### config.mk
export PLATFORM = asap7
export DESIGN_NAME = gray_count_receiver
export DESIGN_NICKNAME = d
export VERILOG_FILES = /design/src/rtl/gray_pkg.sv /design/src/rtl/gray_rx_sync.sv /design/src/rtl/gray_count_receiver.sv
export SDC_FILE = /design/constraint.sdc
export NUM_CORES = 1
export LEC_CHECK = 0
export CORE_AREA = 2.5 2.5 15.5 15.7
export CORNER = TC
export DETAILED_ROUTE_END_ITERATION = 12
export DIE_AREA = 0 0 18 18.2
export DONT_BUFFER_PORTS = 1
export GPL_ROUTABILITY_DRIVEN = 0
export PLACE_DENSITY = 0.57
export SLEW_MARGIN = 10
export SYNTH_ARGS = -nofsm -noshare
export SYNTH_HDL_FRONTEND = slang
export SYNTH_SLANG_ARGS = --single-unit
### constraint.sdc
# times in ps, capacitances in fF
create_clock -name CLK -period 1590 [get_ports CLK]
set_input_delay 0 -clock CLK [delete_from_list [all_inputs] [get_ports CLK]]
set_output_delay 0 -clock CLK [all_outputs]
set_load 0.5 [all_outputs]
### src/rtl/gray_pkg.sv
// Shared definitions for the Gray-count receiver: default sizes, FSM states and Gray/binary converters.
package gray_pkg;

  localparam int DEFAULT_WIDTH       = 16;
  localparam int DEFAULT_SYNC_STAGES = 2;
  localparam int GRAY_MAX_W          = 64;

  typedef enum logic [1:0] {
    FILL,
    BASE,
    RUN
  } rxState_e;

  // Operates on a zero-extended word; callers truncate the result back to their own width.
  function automatic logic [GRAY_MAX_W-1:0] gray2bin(input logic [GRAY_MAX_W-1:0] g);
    logic [GRAY_MAX_W-1:0] b;
    b[GRAY_MAX_W-1] = g[GRAY_MAX_W-1];
    for (int i = GRAY_MAX_W - 2; i >= 0; i--) begin
      b[i] = b[i+1] ^ g[i];
    end
    return b;
  endfunction

  function automatic logic [GRAY_MAX_W-1:0] bin2gray(input logic [GRAY_MAX_W-1:0] b);
    return b ^ (b >> 1);
  endfunction

endpackage

### src/rtl/gray_rx_sync.sv
// Plain flop-chain synchronizer for a Gray word crossing into the CLK domain.
module gray_rx_sync
  import gray_pkg::*;
#(
  parameter int WIDTH = DEFAULT_WIDTH,
  parameter int DEPTH = DEFAULT_SYNC_STAGES
) (
  input  logic             CLK,
  input  logic             RST,
  input  logic [WIDTH-1:0] d_i,
  output logic [WIDTH-1:0] q_o
);

  logic [WIDTH-1:0] stage_q [DEPTH];

  always_ff @(posedge CLK or posedge RST) begin
    if (RST) begin
      for (int i = 0; i < DEPTH; i++) begin
        stage_q[i] <= '0;
      end
    end else begin
      stage_q[0] <= d_i;
      for (int i = 1; i < DEPTH; i++) begin
        stage_q[i] <= stage_q[i-1];
      end
    end
  end

  assign q_o = stage_q[DEPTH-1];

endmodule

### src/rtl/gray_count_receiver.sv
// Receives a foreign-domain Gray count and reports its binary value and per-cycle advance.
// Define GRAY_RX_ERRCHK_EN to flag illegal multi-bit Gray transitions on ERR.
module gray_count_receiver
  import gray_pkg::*;
#(
  parameter int WIDTH       = DEFAULT_WIDTH,
  parameter int SYNC_STAGES = DEFAULT_SYNC_STAGES
) (
  input  logic             CLK,
  input  logic             RST,
  input  logic [WIDTH-1:0] GRAY_I,
  input  logic             ERR_CLR,
  output logic [WIDTH-1:0] BIN_Q,
  output logic [WIDTH-1:0] DELTA_Q,
  output logic             CHANGED,
  output logic             VALID,
  output logic             ERR
);

  localparam int CNT_W = $clog2(SYNC_STAGES + 1);

  logic [WIDTH-1:0] syncGray;
  logic [WIDTH-1:0] decoded;
  rxState_e         state_q, state_d;
  logic [CNT_W-1:0] fillCnt_q, fillCnt_d;
  logic [WIDTH-1:0] bin_q, bin_d;
  logic [WIDTH-1:0] delta_q, delta_d;
  logic             changed_q, changed_d;
  logic             valid_q, valid_d;

  gray_rx_sync #(
    .WIDTH(WIDTH),
    .DEPTH(SYNC_STAGES)
  ) u_sync (
    .CLK (CLK),
    .RST (RST),
    .d_i (GRAY_I),
    .q_o (syncGray)
  );

  assign decoded = WIDTH'(gray2bin(GRAY_MAX_W'(syncGray)));

  always_ff @(posedge CLK or posedge RST) begin
    if (RST) begin
      state_q   <= FILL;
      fillCnt_q <= '0;
      bin_q     <= '0;
      delta_q   <= '0;
      changed_q <= 1'b0;
      valid_q   <= 1'b0;
    end else begin
      state_q   <= state_d;
      fillCnt_q <= fillCnt_d;
      bin_q     <= bin_d;
      delta_q   <= delta_d;
      changed_q <= changed_d;
      valid_q   <= valid_d;
    end
  end

  // FILL waits until the sync chain holds only post-reset samples; BASE takes a reference
  // so the first reported delta never spans a reset.
  always_comb begin
    state_d   = state_q;
    fillCnt_d = fillCnt_q;
    bin_d     = bin_q;
    delta_d   = delta_q;
    changed_d = changed_q;
    valid_d   = valid_q;
    case (state_q)
      FILL: begin
        if (fillCnt_q == CNT_W'(SYNC_STAGES - 1)) begin
          state_d = BASE;
        end else begin
          fillCnt_d = fillCnt_q + 1'b1;
        end
      end
      BASE: begin
        bin_d     = decoded;
        valid_d   = 1'b1;
        delta_d   = '0;
        changed_d = 1'b0;
        state_d   = RUN;
      end
      RUN: begin
        bin_d     = decoded;
        delta_d   = decoded - bin_q;
        changed_d = (decoded != bin_q);
      end
      default: begin
        state_d = FILL;
      end
    endcase
  end

  assign BIN_Q   = bin_q;
  assign DELTA_Q = delta_q;
  assign CHANGED = changed_q;
  assign VALID   = valid_q;

`ifdef GRAY_RX_ERRCHK_EN
  logic [WIDTH-1:0] prevGray_q;
  logic             err_q, err_d;
  logic             illegalStep;

  // A legal Gray step flips at most one bit; a new error wins over a clear in the same cycle.
  assign illegalStep = (state_q == RUN) && ($countones(syncGray ^ prevGray_q) > 1);

  always_comb begin
    err_d = err_q;
    if (illegalStep) begin
      err_d = 1'b1;
    end else if (ERR_CLR) begin
      err_d = 1'b0;
    end
  end

  always_ff @(posedge CLK or posedge RST) begin
    if (RST) begin
      prevGray_q <= '0;
      err_q      <= 1'b0;
    end else begin
      prevGray_q <= syncGray;
      err_q      <= err_d;
    end
  end

  assign ERR = err_q;
`else
  logic unusedErrClr;
  assign unusedErrClr = ERR_CLR;
  assign ERR          = 1'b0;
`endif

endmodule
== Yosys cells after proc, flatten, opt, wreduce, memory -nomap -nowiden ==
Cells that the tools add are included.
Word-level totals
  flip-flop bits (word level): 70
  bits in latches: 0
  bits in writable memories: 0
  memory bits (read-only): 0
  bits of input ports: 19
  output and inout port bits: 35
  word-level logic and storage cells: 41
  memories kept: 0
Cells by class
  $add $sub $neg: 2
  $mul: 0
  div/mod/pow operators: 0
  $lt $le $gt $ge: 0
  equal/unequal tests: 5
  shift-type cells: 0
  muxes and demuxes: 4
  bitwise operators: 17
  reductions and logical operators: 5
Operators by type and width (number)
  case mux 16 bit (2 select lines): 1
  inequality test 16 bit: 1
  subtractor 16 bit: 1
  bitwise XOR 1 bit: 15
  case mux 2 bit (3 select lines): 1
  == test 2 x 1 -> 1 bit (second input constant): 2
  AND reduction 2 bit: 2
  adder 2 x 1 -> 2 bit (second input constant): 1
  == test 2 bit (second input constant): 1
  logical NOT 2 bit: 1
  2-to-1 mux 2 bit: 1
  inequality test 2 bit (second input constant): 1
  NOT 1 bit: 2
  case mux 1 bit (2 select lines): 1
  nonzero test 2 bit: 1
  OR reduction 2 bit: 1

== Logic depth before layout (Yosys ltp) ==
Gate-level depths: netlist (run 1).
  word-level depth: 17
  mapped depth: 14
  mapped depth without buffers: 14

== By module ==
Synthesis (run 1) repeated with hierarchy kept, for this count alone.
Unflattened totals
  cell total of the unflattened synthesis: 397
  area total of the unflattened synthesis: 58.787 µm²
By module, submodules not included
  gray_count_receiver: times used 1, cells an instance 315, area an instance 43.040 µm², sequential area each 14.405 µm²
  gray_rx_sync: times used 1, cells an instance 82, area an instance 15.746 µm², sequential area each 12.131 µm²

== Least setup slack after synthesis (run 1) ==
Ideal clock, no wire load.
  path kind: register -> register
  start point: register u_sync.stage_q (netlist bit u_sync.q_o[11])
  end point: register delta_q[10], in the netlist DELTA_Q[10]
  library setup time: 8.7 ps
  data arrival time: 594.0 ps
  data required time: 1581.3 ps
  slack: 987.3 ps
  stages on the path, launching flop included: 15
  buffers on the path: 0
  clock period less this slack: 602.7 ps
  path through: DFFASRHQNx1 > XOR2x2 > XNOR2x1 > XNOR2x2 > XNOR2x1 > XNOR2x2 > XNOR2x2 > XNOR2x2 > NOR2x1 > FAx1 > MAJx2 > OA211x2 > OA21x2 > OA211x2 > AO221x1
Between the ends
  longest elaborated chain between the ends: 14
Ends and longest elaborated chain
  from (decl): RTL line gray_rx_sync.sv:14  | logic [WIDTH-1:0] stage_q [DEPTH];
  from (signal, indexed assignment): RTL line gray_rx_sync.sv:24  | stage_q[i] <= stage_q[i-1];
  bitwise XOR 1 bit (*) (2 in a row): RTL line gray_pkg.sv:19  | b[i] = b[i+1] ^ g[i];
  bitwise XOR 1 bit (10 in a row): RTL line gray_pkg.sv:19
  subtractor 16 bit (*): RTL line gray_count_receiver.sv:87  | delta_d = decoded - bin_q;
  case mux 16 bit (2 select lines) (*): RTL line gray_count_receiver.sv:70  | case (state_q)
  to (signal assigned): RTL line gray_count_receiver.sv:55  | delta_q <= delta_d;
  to (decl): RTL line gray_count_receiver.sv:27  | logic [WIDTH-1:0] delta_q, delta_d;
Every way passes the cells marked *; elsewhere a longest branch is shown, timed or not.
A chain may end at the register's enable or synchronous reset.

== Worst setup path in the final report (run 1) ==
  start point: register u_sync.stage_q (netlist bit u_sync.q_o[15])
  end point: register delta_q[10], in the netlist DELTA_Q[10]
Between the ends
  longest elaborated chain between the ends: 17
Ends and longest elaborated chain (RTL line)
  bitwise XOR 1 bit (*) (5 in a row): gray_pkg.sv:19
  bitwise XOR 1 bit (10 in a row): gray_pkg.sv:19
  subtractor 16 bit (*): gray_count_receiver.sv:87
  case mux 16 bit (2 select lines) (*): gray_count_receiver.sv:70
Marks and branches as above.

==> summary.md, run 1 <==
| Metric | Value |
|---|---|
| Crit path capture type | `flip-flop` |
| R2R Path Start | `u_sync.q_o[15]` |
| Global-route wire length before repair | `2063 um` |
| Clk network pwr share | `~15%` |
| Post-CTS resize count | `0` |
| Largest net degree at the start of global routing | `71` |
| Post-synth cell types | `39` |
| Dpl ws | `926.6 ps` |
| Crit path top cell by count | `XNOR2x2` |
| DRT iter0 DRCs | `106` |
| Post-layout minimum cycle time | `666.0 ps` |
| R2R depth | `14` |
| CTS tree | `done` |
| H-Tree Depth | `3` |
| CORE AREA | `approximately 170 um^2` |
| Post-synthesis sequential area ratio | `42.34%` |
| NetSw | `101.2 uW` |
| Worst Setup Slack, final | `between 900 and 1000 ps` |
| # nets final | `roughly 620` |
| Largest stage delay, worst path | `74 ps` |
| Max Cap Viol | `0` |
| Power Total | `274.8 uW` |
| Highest clock rate | `1.502 GHz` |
| Num CTS Buffers | `9` |
| Fillers | `about 830` |
| Final period utilization | `41.89%` |
| Peak supply drop | `0.9063 mV` |
| Sequence of cells on the critical path | `XOR2x2 -> XNOR2x1 -> XNOR2x2 -> XNOR2x1 -> XNOR2x2 -> XNOR2x2 -> XNOR2x2 -> NOR2x1 -> FAx1 -> MAJx2 -> OA211x2 -> OA21x2 -> OA211x2 -> AO221x1` |
| Cell Area, Synth | `62.68 um^2` |
| Startpoint types | `flip-flop` |
| Routed vias | `4,323` |
| #FFs+latches synth | `70` |
| Vias in the first global route | `4,072` |
| Top Ports | `54` |
| First drt pass iteration count | `4` |
| Setup_tns | `0 ps` |
| Max_slew headroom | `between 20% and 30%` |
| Internal power | `between 150 and 200 uW` |
| Worst-Skew Late Latency | `65 ps` |
| Max clock buf depth | `2` |
| Die ar. | `327.6 um^2` |
| CP max stage cell | `DFFASRHQNx1` |
| Drt total wl | `1294 um` |
| Crit path DAT | `726 ps` |
| Final setup skew | `3.860 ps` |
| Cell area power density | `3584 nW/um^2` |
| Clock Pin Slew Worst Setup and Hold Paths | `approximately 24 ps` |
| Yosys warning count | `1` |
| CP Class | `flip-flop to flip-flop` |
| Initial Util | `37.32%` |
| Gr ovfl total | `0` |
| Diode count | `0` |
| Mapped Avg Cell Area | `0.1458 um^2` |
| Post-synthesis instance total | `430` |
| Most used DFF post-synth | `DFFASRHQNx1` |
| WL/cell | `1.859 um` |
| Seq pwr share | `between 20% and 30%` |
| Vias/cell | `roughly 6.2` |
| Share of cells above drive strength 1 | `43.83%` |
| Final number of setup-violating endpoints | `0` |
| Combinational fraction of design power | `slightly below 60%` |
| Leakage | `between 0.05 and 0.06 uW` |
| Sw Ratio | `36.84%` |
| Clk sinks | `70` |
| Total track usage | `under 10%` |
| Antenna Nets Post-Route | `0` |
| Outcome | `finished clean` |
| RSZ-0062 raised after global routing | `false` |
| Site Rows | `48` |
| Area growth from synthesis to layout | `22.33%` |
| Residual DRC | `0` |
| Required @ worst endpoint | `1650 ps` |
| Flop-to-flop setup slack | `924 ps` |
| Slew Viols, Final | `0` |
| R2r endpoint | `DELTA_Q[10]` |
| Final hold viol count | `0` |
| Worst Max-Slew Pin Slew | `about 220 ps` |
| Die Span Y | `18.20 um` |
| Number of port buffers | `0` |
| Post-detail-place hpwl | `923.1 um` |
| Max FO, Critical Path | `15` |
| Worst Hold Class | `primary input to async pin` |
| Finished Core Util | `45.65%` |
| Clk root buf | `BUFx4` |
| Chip width | `18 um` |
| Asr flop ratio synth | `100.0%` |
## worst max-delay path by stage
stage                              to  depth (start not counted)  slack [ps]            from
after floorplan           DELTA_Q[10]                         14         987  u_sync.q_o[11]
after global placement    DELTA_Q[10]                         14         930  u_sync.q_o[15]
after detailed placement  DELTA_Q[10]                         14         927  u_sync.q_o[15]
after CTS                 DELTA_Q[10]                         14         922  u_sync.q_o[15]
after global routing      DELTA_Q[10]                         14         903  u_sync.q_o[15]
final                     DELTA_Q[10]                         14         924  u_sync.q_o[15]
## power groups by stage
stage / combinational, uW / sequential [uW] / clock, uW
3_5_place_dp: 157 / 77.1 / 0
4_1_cts: 161 / 75.7 / 41.1
2_1_floorplan: 143 / 74.5 / 0
5_1_grt: 168 / 76.7 / 42.8
3_3_place_gp: 155 / 76.9 / 0
6_report: 159 / 75.5 / 40.1
## state kept, by name, indices dropped and copies added, names as in the netlist
name / cells
BIN_Q: 16
CHANGED: 1
DELTA_Q: 16
VALID: 1
fillCnt_q: 2
state_q: 2
u_sync.q_o: 16
u_sync.stage_q: 16
## worst max-delay path: cells and delay by family (launching register included)
| kind | cells | cell delay [ps] |
|---|---|---|
| and+or+nand+nor | 1 | 16 |
| AOI/OAI and AO/OA | 4 | 139 |
| xor gates and xnor gates | 7 | 349 |
| adders and majority gates | 2 | 73 |
| DFF | 1 | 74 |
## cells in the final DEF, fill, tap and decap left out, types with 6 or more instances in the layout
| master | netlist | final |
|---|---|---|
| AND2x2 | 18 | 18 |
| AND3x1 | 7 | 7 |
| AND4x1 | 10 | 10 |
| AO21x1 | 16 | 16 |
| AO22x1 | 8 | 8 |
| AO32x1 | 6 | 6 |
| BUFx2 | 14 | 98 |
| BUFx4 | 0 | 9 |
| DFFASRHQNx1 | 70 | 70 |
| INVx1 | 73 | 72 |
| MAJx2 | 6 | 6 |
| NAND2x1 | 23 | 23 |
| NOR2x1 | 15 | 15 |
| OA211x2 | 24 | 24 |
| OA21x2 | 27 | 27 |
| OR2x2 | 8 | 8 |
| OR3x1 | 9 | 9 |
| OR4x1 | 6 | 6 |
| TIEHIx1 | 1 | 70 |
| XNOR2x2 | 45 | 45 |
| XOR2x2 | 8 | 8 |
## stage by stage
step / instances / hold slack (ps) / area, um^2
after floorplan: 499 / -10.38 / 65.70
after global placement: 582 / -10.29 / 67.58
after detailed placement: 582 / -10.29 / 67.58
after CTS: 696 / 11.53 / 76.68
after global routing: 696 / 12.84 / 76.68
final: 696 / 2.533 / 76.68
## layout make-up
cell class / instances / area [um^2] / share of cell area [%]
multi-input combinational: 271 / 31.84 / 41.53
tie: 71 / 3.106 / 4.050
clock inverter: 3 / 0.2770 / 0.3613
clock buffer: 13 / 1.677 / 2.187
inverter: 73 / 3.208 / 4.183
timing repair buffer: 99 / 7.232 / 9.431
sequential: 70 / 26.54 / 34.61
tap: 96 / 2.799 / 3.651
## cells by family (layout without fill, tap and decap cells)
kind of cell / Yosys count / after routing / share of synthesized area [%]
simple gates: 106 / 106 / 15.77
xor+xnor: 56 / 56 / 14.40
flops: 70 / 70 / 42.34
buf+inv: 87 / 188 / 6.722
fa+ha+maj: 7 / 7 / 1.582
compound gates: 102 / 102 / 19.05
other cells: 2 / 71 / 0.1396
## metal layers
metal  part of all wire (%)  wire length (um)  vias to the layer above  track usage, %
M1                        -                 -                     1699               -
M2                       37               477                     2395           9.848
M3                       50               650                      187           10.16
M4                       10               130                       42           2.653
M5                      2.8                36                        0           1.379
M6                        0                 0                        0               0
M7                        0                 0                        -               0
## cells in the mapped netlist, types with 7 or more instances
cell type     n  share of area (%)
AND4x1       10                1.6
NAND2x1      23                3.2
DFFASRHQNx1  70                 42
AND3x1        7               0.98
OA211x2      24                4.5
BUFx2        14                1.6
OA21x2       27                4.4
AO22x1        8                1.7
XOR2x2        8                2.0
AO21x1       16                2.2
OR3x1         9                1.3
AND2x2       18                2.5
INVx1        73                5.1
NOR2x1       15                2.1
OR2x2         8                1.1
XNOR2x2      45                 12
## repair_timing
item | 4_1_cts | 5_1_grt
setup buffers | 0 | 0
endpoints found under the hold margin | 86 | 0
hold buffers | 98 | 0
endpoints found under the setup margin | 0 | 0
Note: power is estimated with default switching activity, not from simulation.
==> inputs of run 2 (changes only) <==
--- a/config.mk
+++ b/config.mk
@@ -11,7 +11,7 @@
 export DIE_AREA = 0 0 18 18.2
 export DONT_BUFFER_PORTS = 1
 export GPL_ROUTABILITY_DRIVEN = 0
-export PLACE_DENSITY = 0.57
+export PLACE_DENSITY = 0.59
 export SLEW_MARGIN = 10
 export SYNTH_ARGS = -nofsm -noshare
 export SYNTH_HDL_FRONTEND = slang
==> constraint.sdc (replaced) <==
# times in ps, capacitances in fF
create_clock -name CLK -period 565 [get_ports CLK]
set_input_delay 0 -clock CLK [delete_from_list [all_inputs] [get_ports CLK]]
set_output_delay 0 -clock CLK [all_outputs]
set_load 0.5 [all_outputs]
==> run 2 against run 1 <==
  * Global-route usage increased by 0.071 points
  * Cell count increased by 2.6%
  * Clock skew increased by 1.1 ps
  * Non-clock buffer count increased by 19
  * Sequential share of layout area decreased by 0.49 points
  * Critical path depth unchanged
  * Highest routed layer unchanged
==> summary.md, run 2 (synthesis gave the netlist of run 1 again) <==
| Metric | Value |
|---|---|
| Slew Viols, Final | `0 (unchanged)` |
| Worst Setup Slack, final | `11.64 ps (-912.4 ps)` |
| Clk sinks | `70 (unchanged)` |
| Largest net degree at the start of global routing | `71 (unchanged)` |
| Site Rows | `48 (unchanged)` |
| Cell area power density | `9801 nW/um^2 (+170%)` |
| Vias in the first global route | `4,161 (+2.2%)` |
| CP Class | `flip-flop to flip-flop` |
| M4 usage | `2.522% (-0.13 points)` |
| H-Tree Depth | `3 (unchanged)` |
| Chip width | `18 um (unchanged)` |
| Max_slew headroom | `23.48% (-6.2 points)` |
| Finished Core Util | `46.30% (+0.65 points)` |
| Post-detail-place hpwl | `949.4 um (+2.8%)` |
| Seq pwr share | `27.7% (+0.2 points)` |
| Max clock buf depth | `2 (unchanged)` |
| Clock Pin Slew Worst Setup and Hold Paths | `23 ps (about the same)` |
| Most common cell after layout, fill and taps aside | `BUFx2` |
| Max Cap Viol | `0 (unchanged)` |
| Residual DRC | `0 (unchanged)` |
| CORE AREA | `168.0 um^2 (unchanged)` |
| Clk root buf | `BUFx4` |
| Crit path capture type | `flip-flop` |
| Antenna Nets Post-Route | `0 (unchanged)` |
| Crit path to | `DELTA_Q[10]` |
| Die Span Y | `18.20 um (unchanged)` |
| Critical Path Start | `u_sync.q_o[7]` |
| # nets final | `634 (+3.1%)` |
| Final setup skew | `4.982 ps (+1.122 ps)` |
| Diode count | `0 (unchanged)` |
| Gr ovfl total | `0 (unchanged)` |
| Total track usage | `5.013% (+0.071 points)` |
| Internal power | `473.5 uW (+170%)` |
| Worst Hold Class | `primary input to async pin` |
| Final hold viol count | `0 (unchanged)` |
| Die ar. | `327.6 um^2 (unchanged)` |
| Flop-to-flop setup slack | `12 ps (-912 ps)` |
| Combinational fraction of design power | `60.5% (+2.6 points)` |
| R2R Path Start | `u_sync.q_o[7]` |
| Worst Max-Slew Pin Slew | `244.9 ps (+19.94 ps)` |
| Required @ worst endpoint | `625 ps (-1025 ps)` |
| Initial Util | `37.32% (unchanged)` |
| Final number of setup-violating endpoints | `0 (unchanged)` |
| Post-CTS resize count | `0 (unchanged)` |
| Vias/cell | `6.202 (-0.15%)` |
| Routed vias | `4,428 (+2.4%)` |
| Top Ports | `54 (unchanged)` |
| Num CTS Buffers | `9 (unchanged)` |
| Clk network pwr share | `11.8% (-2.8 points)` |
| R2r endpoint | `DELTA_Q[10]` |
| M3 Usage GRT | `10.63% (+0.47 points)` |
| Global-route wire length before repair | `2085 um (+1.1%)` |
| WL/cell | `1.845 um (-0.79%)` |
| Startpoint types | `flip-flop` |
| Most Crowded Layer GR | `M3` |
| Final Hold Slack | `1.463 ps (-1.069 ps)` |
| Most frequent cells in the layout | `BUFx2, INVx1, DFFASRHQNx1, TIEHIx1, XNOR2x2` |
| Number of port buffers | `0 (unchanged)` |
| Worst-Skew Late Latency | `65 ps (about the same)` |
| DRT iter0 DRCs | `65 (-39%)` |
| Highest clock rate | `1.807 GHz (+20%)` |
| Share of cells above drive strength 1 | `45.47% (+1.6 points)` |
| M2 usage | `9.707% (-0.14 points)` |
| NetSw | `288.7 uW (+190%)` |
| Peak supply drop | `2.458 mV (+170%)` |
| Dpl ws | `7.886 ps (-918.7 ps)` |
| CTS tree | `done` |
| Post-layout minimum cycle time | `553.4 ps (-112.6 ps)` |
| Crit path DAT | `613 ps (-113 ps)` |
| Area growth from synthesis to layout | `24.08%` |
| Final period utilization | `97.94% (+56 points)` |
| Leakage | `0.05156 uW (+2.5%)` |
| R2R depth | `14 (unchanged)` |
| Sw Ratio | `37.87% (+1.0 points)` |
| First drt pass iteration count | `4 (unchanged)` |
| Max FO, Critical Path | `9 (-6)` |
| Outcome | `finished clean` |
| Drt total wl | `1317 um (+1.8%)` |
==> run 2: cell count changes in the layout (fill, tap and decap cells not counted) <==
cell	delta
BUFx8	-2
BUFx3	+19
BUFx10	-2
INVx5	-1
INVx3	+4
==> run 2: stage by stage <==
stage | power, uW | instance area (um^2) | std cells | setup TNS [ps]
after detailed placement | 666.4 | 69.15 | 600 | 0
after CTS | 766.7 | 77.68 | 713 | 0
after floorplan | 611.5 | 65.70 | 499 | -98.50
after global placement | 662.2 | 69.15 | 600 | 0
after global routing | 798.0 | 77.77 | 714 | -0.3005
final | 762.2 | 77.77 | 714 | 0
==> run 2: how the worst min path moves through the flow <==
stage                         end  depth (start not counted)
2_1_floorplan  u_sync.stage_q[16]                          0
3_3_place_gp   u_sync.stage_q[20]                          0
3_5_place_dp   u_sync.stage_q[23]                          0
4_1_cts        u_sync.stage_q[31]                          4
5_1_grt        u_sync.stage_q[30]                          4
6_report       u_sync.stage_q[29]                          4
==> run 2: power groups by stage <==
stage	Sequential [uW]	Clock, uW	Combinational, uW
after floorplan	210	0	402
after global placement	215	0	448
after detailed placement	215	0	451
after CTS	211	92.2	463
after global routing	214	97.1	487
final	211	89.6	462
==> run 2: final cells by class <==
class	instances	area, um^2
clock inverters	6	0.4666
fillers	863	90.19
multi-input cells	271	31.84
repair buffers	118	8.894
flip-flops and latches	70	26.54
clock buffers	9	0.9185
inverters	73	3.208
well taps	96	2.799
tie cells	71	3.106
==> run 2: metal layers <==
metal	up-vias	routed length (um)
M7	-	0
M6	0	0
M5	0	43
M4	49	117
M3	195	676
M2	2449	479
M1	1735	-
==> run 2: what timing repair did <==
item	CTS	global route
setup buffers	0	1
hold buffers	98	0
endpoints found under the setup margin	0	2
hold endpoints to repair	86	0
==> run 2: critical path, cell delays in order, from the launching register on <==
cell and delay, ps:
DFFASRHQNx1 66, XNOR2x2 36, XNOR2x2 45, XNOR2x2 34, XNOR2x1 25, XNOR2x2 40
XNOR2x2 37, XNOR2x2 45, NOR2x1 16, FAx1 27, MAJx2 37, OA211x2 40
OA21x2 35, OA211x2 33, AO221x1 31
==> inputs of run 3 (changes only) <==
--- a/config.mk
+++ b/config.mk
@@ -5,10 +5,10 @@
 export SDC_FILE = /design/constraint.sdc
 export NUM_CORES = 1
 export LEC_CHECK = 0
-export CORE_AREA = 2.5 2.5 15.5 15.7
+export CORE_AREA = 2.5 2.5 14.1 17.2
 export CORNER = TC
 export DETAILED_ROUTE_END_ITERATION = 12
-export DIE_AREA = 0 0 18 18.2
+export DIE_AREA = 0 0 16.6 19.7
 export DONT_BUFFER_PORTS = 1
 export GPL_ROUTABILITY_DRIVEN = 0
 export PLACE_DENSITY = 0.59
==> constraint.sdc (replaced) <==
# times in ps, capacitances in fF
create_clock -name CLK -period 565 [get_ports CLK]
set_input_delay 28.25 -clock CLK [delete_from_list [all_inputs] [get_ports CLK]]
set_output_delay 28.25 -clock CLK [all_outputs]
set_load 0.5 [all_outputs]
==> run 3 against run 2 <==
  * Sequential share of layout area up 0.76 points
  * Design area down 2.2%
  * Sequential power about the same
  * Cell count down 2.8%
  * Clock-buffer cell count up 1
  * Clock power up 12%
  * Non-clock buffer count down 31
  * Register-to-register slack better by 3 ps
  * Global-route usage down 0.18 points
  * Critical path depth unchanged
  * Total power up 1.2%
  * Largest power group unchanged
==> summary.md, run 3 (synthesis gave the netlist of run 1 again) <==
| Metric | Value |
|---|---|
| RSZ-0062 raised after global routing | `false` |
| Final number of setup-violating endpoints | `0 (unchanged)` |
| Gr ovfl total | `0 (unchanged)` |
| CORE AREA | `165.4 um^2 (-1.5%)` |
| R2R depth | `14 (unchanged)` |
| Outcome | `finished clean` |
| Most common cell after layout, fill and taps aside | `INVx1` |
| Crit path DAT | `611 ps (-3 ps)` |
| Slew Viols, Final | `0 (unchanged)` |
| Crit path capture type | `flip-flop` |
| Vias/cell | `6.209 (+0.12%)` |
| Clk root buf | `BUFx4` |
| Largest net degree at the start of global routing | `44 (-38%)` |
| Max_slew headroom | `55.98% (+33 points)` |
| Final Instance Area | `76.08 um^2 (-2.2%)` |
| First drt pass iteration count | `3 (-1)` |
| Global-route wire length before repair | `2018 um (-3.2%)` |
| Leakage | `0.04976 uW (-3.5%)` |
| WL/cell | `1.865 um (+1.1%)` |
| Top Ports | `54 (unchanged)` |
| Sequential cell area | `26.54 um^2 (unchanged)` |
| Die Span Y | `19.70 um (+8.2%)` |
| Post-detail-place hpwl | `959.7 um (+1.1%)` |
| Vias in the first global route | `4,027 (-3.2%)` |
| H-Tree Depth | `3 (unchanged)` |
| Diode count | `0 (unchanged)` |
| Num CTS Buffers | `9 (unchanged)` |
| Highest clock rate | `1.818 GHz (+0.58%)` |
| Max Cap Viol | `0 (unchanged)` |
| Final hold viol count | `0 (unchanged)` |
| Post-CTS resize count | `0 (unchanged)` |
| Worst-Skew Late Latency | `66 ps (about the same)` |
| CTS tree | `done` |
| Worst Setup Slack, final | `14.82 ps (+3.178 ps)` |
| Final period utilization | `97.38% (-0.56 points)` |
| Antenna Nets Post-Route | `0 (unchanged)` |
| Area growth from synthesis to layout | `21.38%` |
| Number of port buffers | `0 (unchanged)` |
| Max FO, Critical Path | `9 (unchanged)` |
| DRT iter0 DRCs | `106 (+63%)` |
| # nets final | `603 (-4.9%)` |
| Share of cells above drive strength 1 | `42.69% (-2.8 points)` |
| Dpl cell area | `69.36 um^2 (+0.30%)` |
| CP Class | `flip-flop to flip-flop` |
| Clk sinks | `70 (unchanged)` |
| Residual DRC | `0 (unchanged)` |
| Multi-input gate area | `31.84 um^2 (unchanged)` |
| Max clock buf depth | `2 (unchanged)` |
| Startpoint types | `flip-flop` |
| Site Rows | `53 (+10%)` |
| Dpl ws | `9.092 ps (+1.206 ps)` |
| Chip width | `16.60 um (-7.8%)` |
| Most frequent cells in the layout | `INVx1, DFFASRHQNx1, TIEHIx1` |
| Cell area power density | `10,140 nW/um^2 (+3.5%)` |
| Routed vias | `4,309 (-2.7%)` |
| Initial Util | `37.90% (+0.59 points)` |
| Drt total wl | `1294 um (-1.7%)` |
| Die ar. | `327.0 um^2 (-0.18%)` |
| Total track usage | `4.833% (-0.18 points)` |
| Worst Max-Slew Pin Slew | `140.9 ps (-104.0 ps)` |
| Worst Hold Class | `primary input to async pin` |
| Peak supply drop | `1.949 mV (-21%)` |
| Final setup skew | `5.257 ps (+0.2741 ps)` |
| Required @ worst endpoint | `626 ps (about the same)` |
| Fillers | `882 (+2.2%)` |
| Post-layout minimum cycle time | `550.2 ps (-3.178 ps)` |
| Clock Pin Slew Worst Setup and Hold Paths | `24 ps (about the same)` |
-- run 3: changes by cell type in the layout (fill, tap and decap cells not counted), sizes merged --
cell / previous run / this run
BUF: 127 / 97
-- run 3: metrics by stage --
step,utilization (%),instances,hold slack (ps),power [uW],TNS [ps]
after floorplan,-,499,17.87,611.5,-98.50
after global placement,41.94,609,17.96,662.9,0
after detailed placement,41.94,609,17.96,666.5,0
final,46.01,694,8.597,771.5,0
after CTS,45.85,691,8.280,773.5,0
after global routing,46.01,694,6.060,807.0,0
-- run 3: layout make-up --
type,count,share of cell area (%)
clock buffers,10,1.437
clock inverters,6,0.7282
inverters,73,4.216
multi-input cells,271,41.86
flip-flops and latches,70,34.88
well taps,106,4.063
tie cells,71,4.082
repair buffers,87,8.739
-- run 3: path summary, 6_finish.rpt --
check / from / to / slack [ps]
worst min-delay path: RST / u_sync.stage_q[30] / 9
worst max-delay path: u_sync.q_o[7] / DELTA_Q[10] / 15
min in group CLK: GRAY_I[6] / u_sync.stage_q[22] / 12
worst max register to register: u_sync.q_o[7] / DELTA_Q[10] / 15
max in group asynchronous: RST / u_sync.stage_q[25] / 516
worst min register to register: u_sync.stage_q[25] / u_sync.q_o[9] / 43
-- run 3: timing repair --
item | 4_1_cts | 5_1_grt
hold endpoints to repair | 43 | 0
hold buffers | 66 | 0
endpoints found under the setup margin | 0 | 2
setup buffers | 0 | 3
-- run 3: worst max-delay path, cell delays in order, from the launching register on --
cell and delay (ps):
DFFASRHQNx1 65, XNOR2x2 35, XNOR2x2 45, XNOR2x2 34
XNOR2x1 24, XNOR2x2 40, XNOR2x2 36, XNOR2x2 43
NOR2x1 15, FAx1 29, MAJx2 38, OA211x2 40
OA21x2 35, OA211x2 33, AO221x1 31
-- run 3: where the power goes --
group	internal, uW	switching (uW)	leakage, uW
sequential	181	29.9	0.0127
combinational	258	202	0.0351
clock	40.2	60.1	0.00198
total	479	292	0.0498
-- run 3: layer usage --
| metal | wire length (um) | up-vias | global-route usage [%] |
|---|---|---|---|
| M6 | 0 | 0 | 0 |
| M4 | 81 | 46 | 1.696 |
| M7 | 0 | - | 0 |
| M2 | 458 | 2434 | 8.881 |
| M1 | - | 1675 | - |
| M5 | 43 | 0 | 1.661 |
| M3 | 711 | 154 | 11.05 |
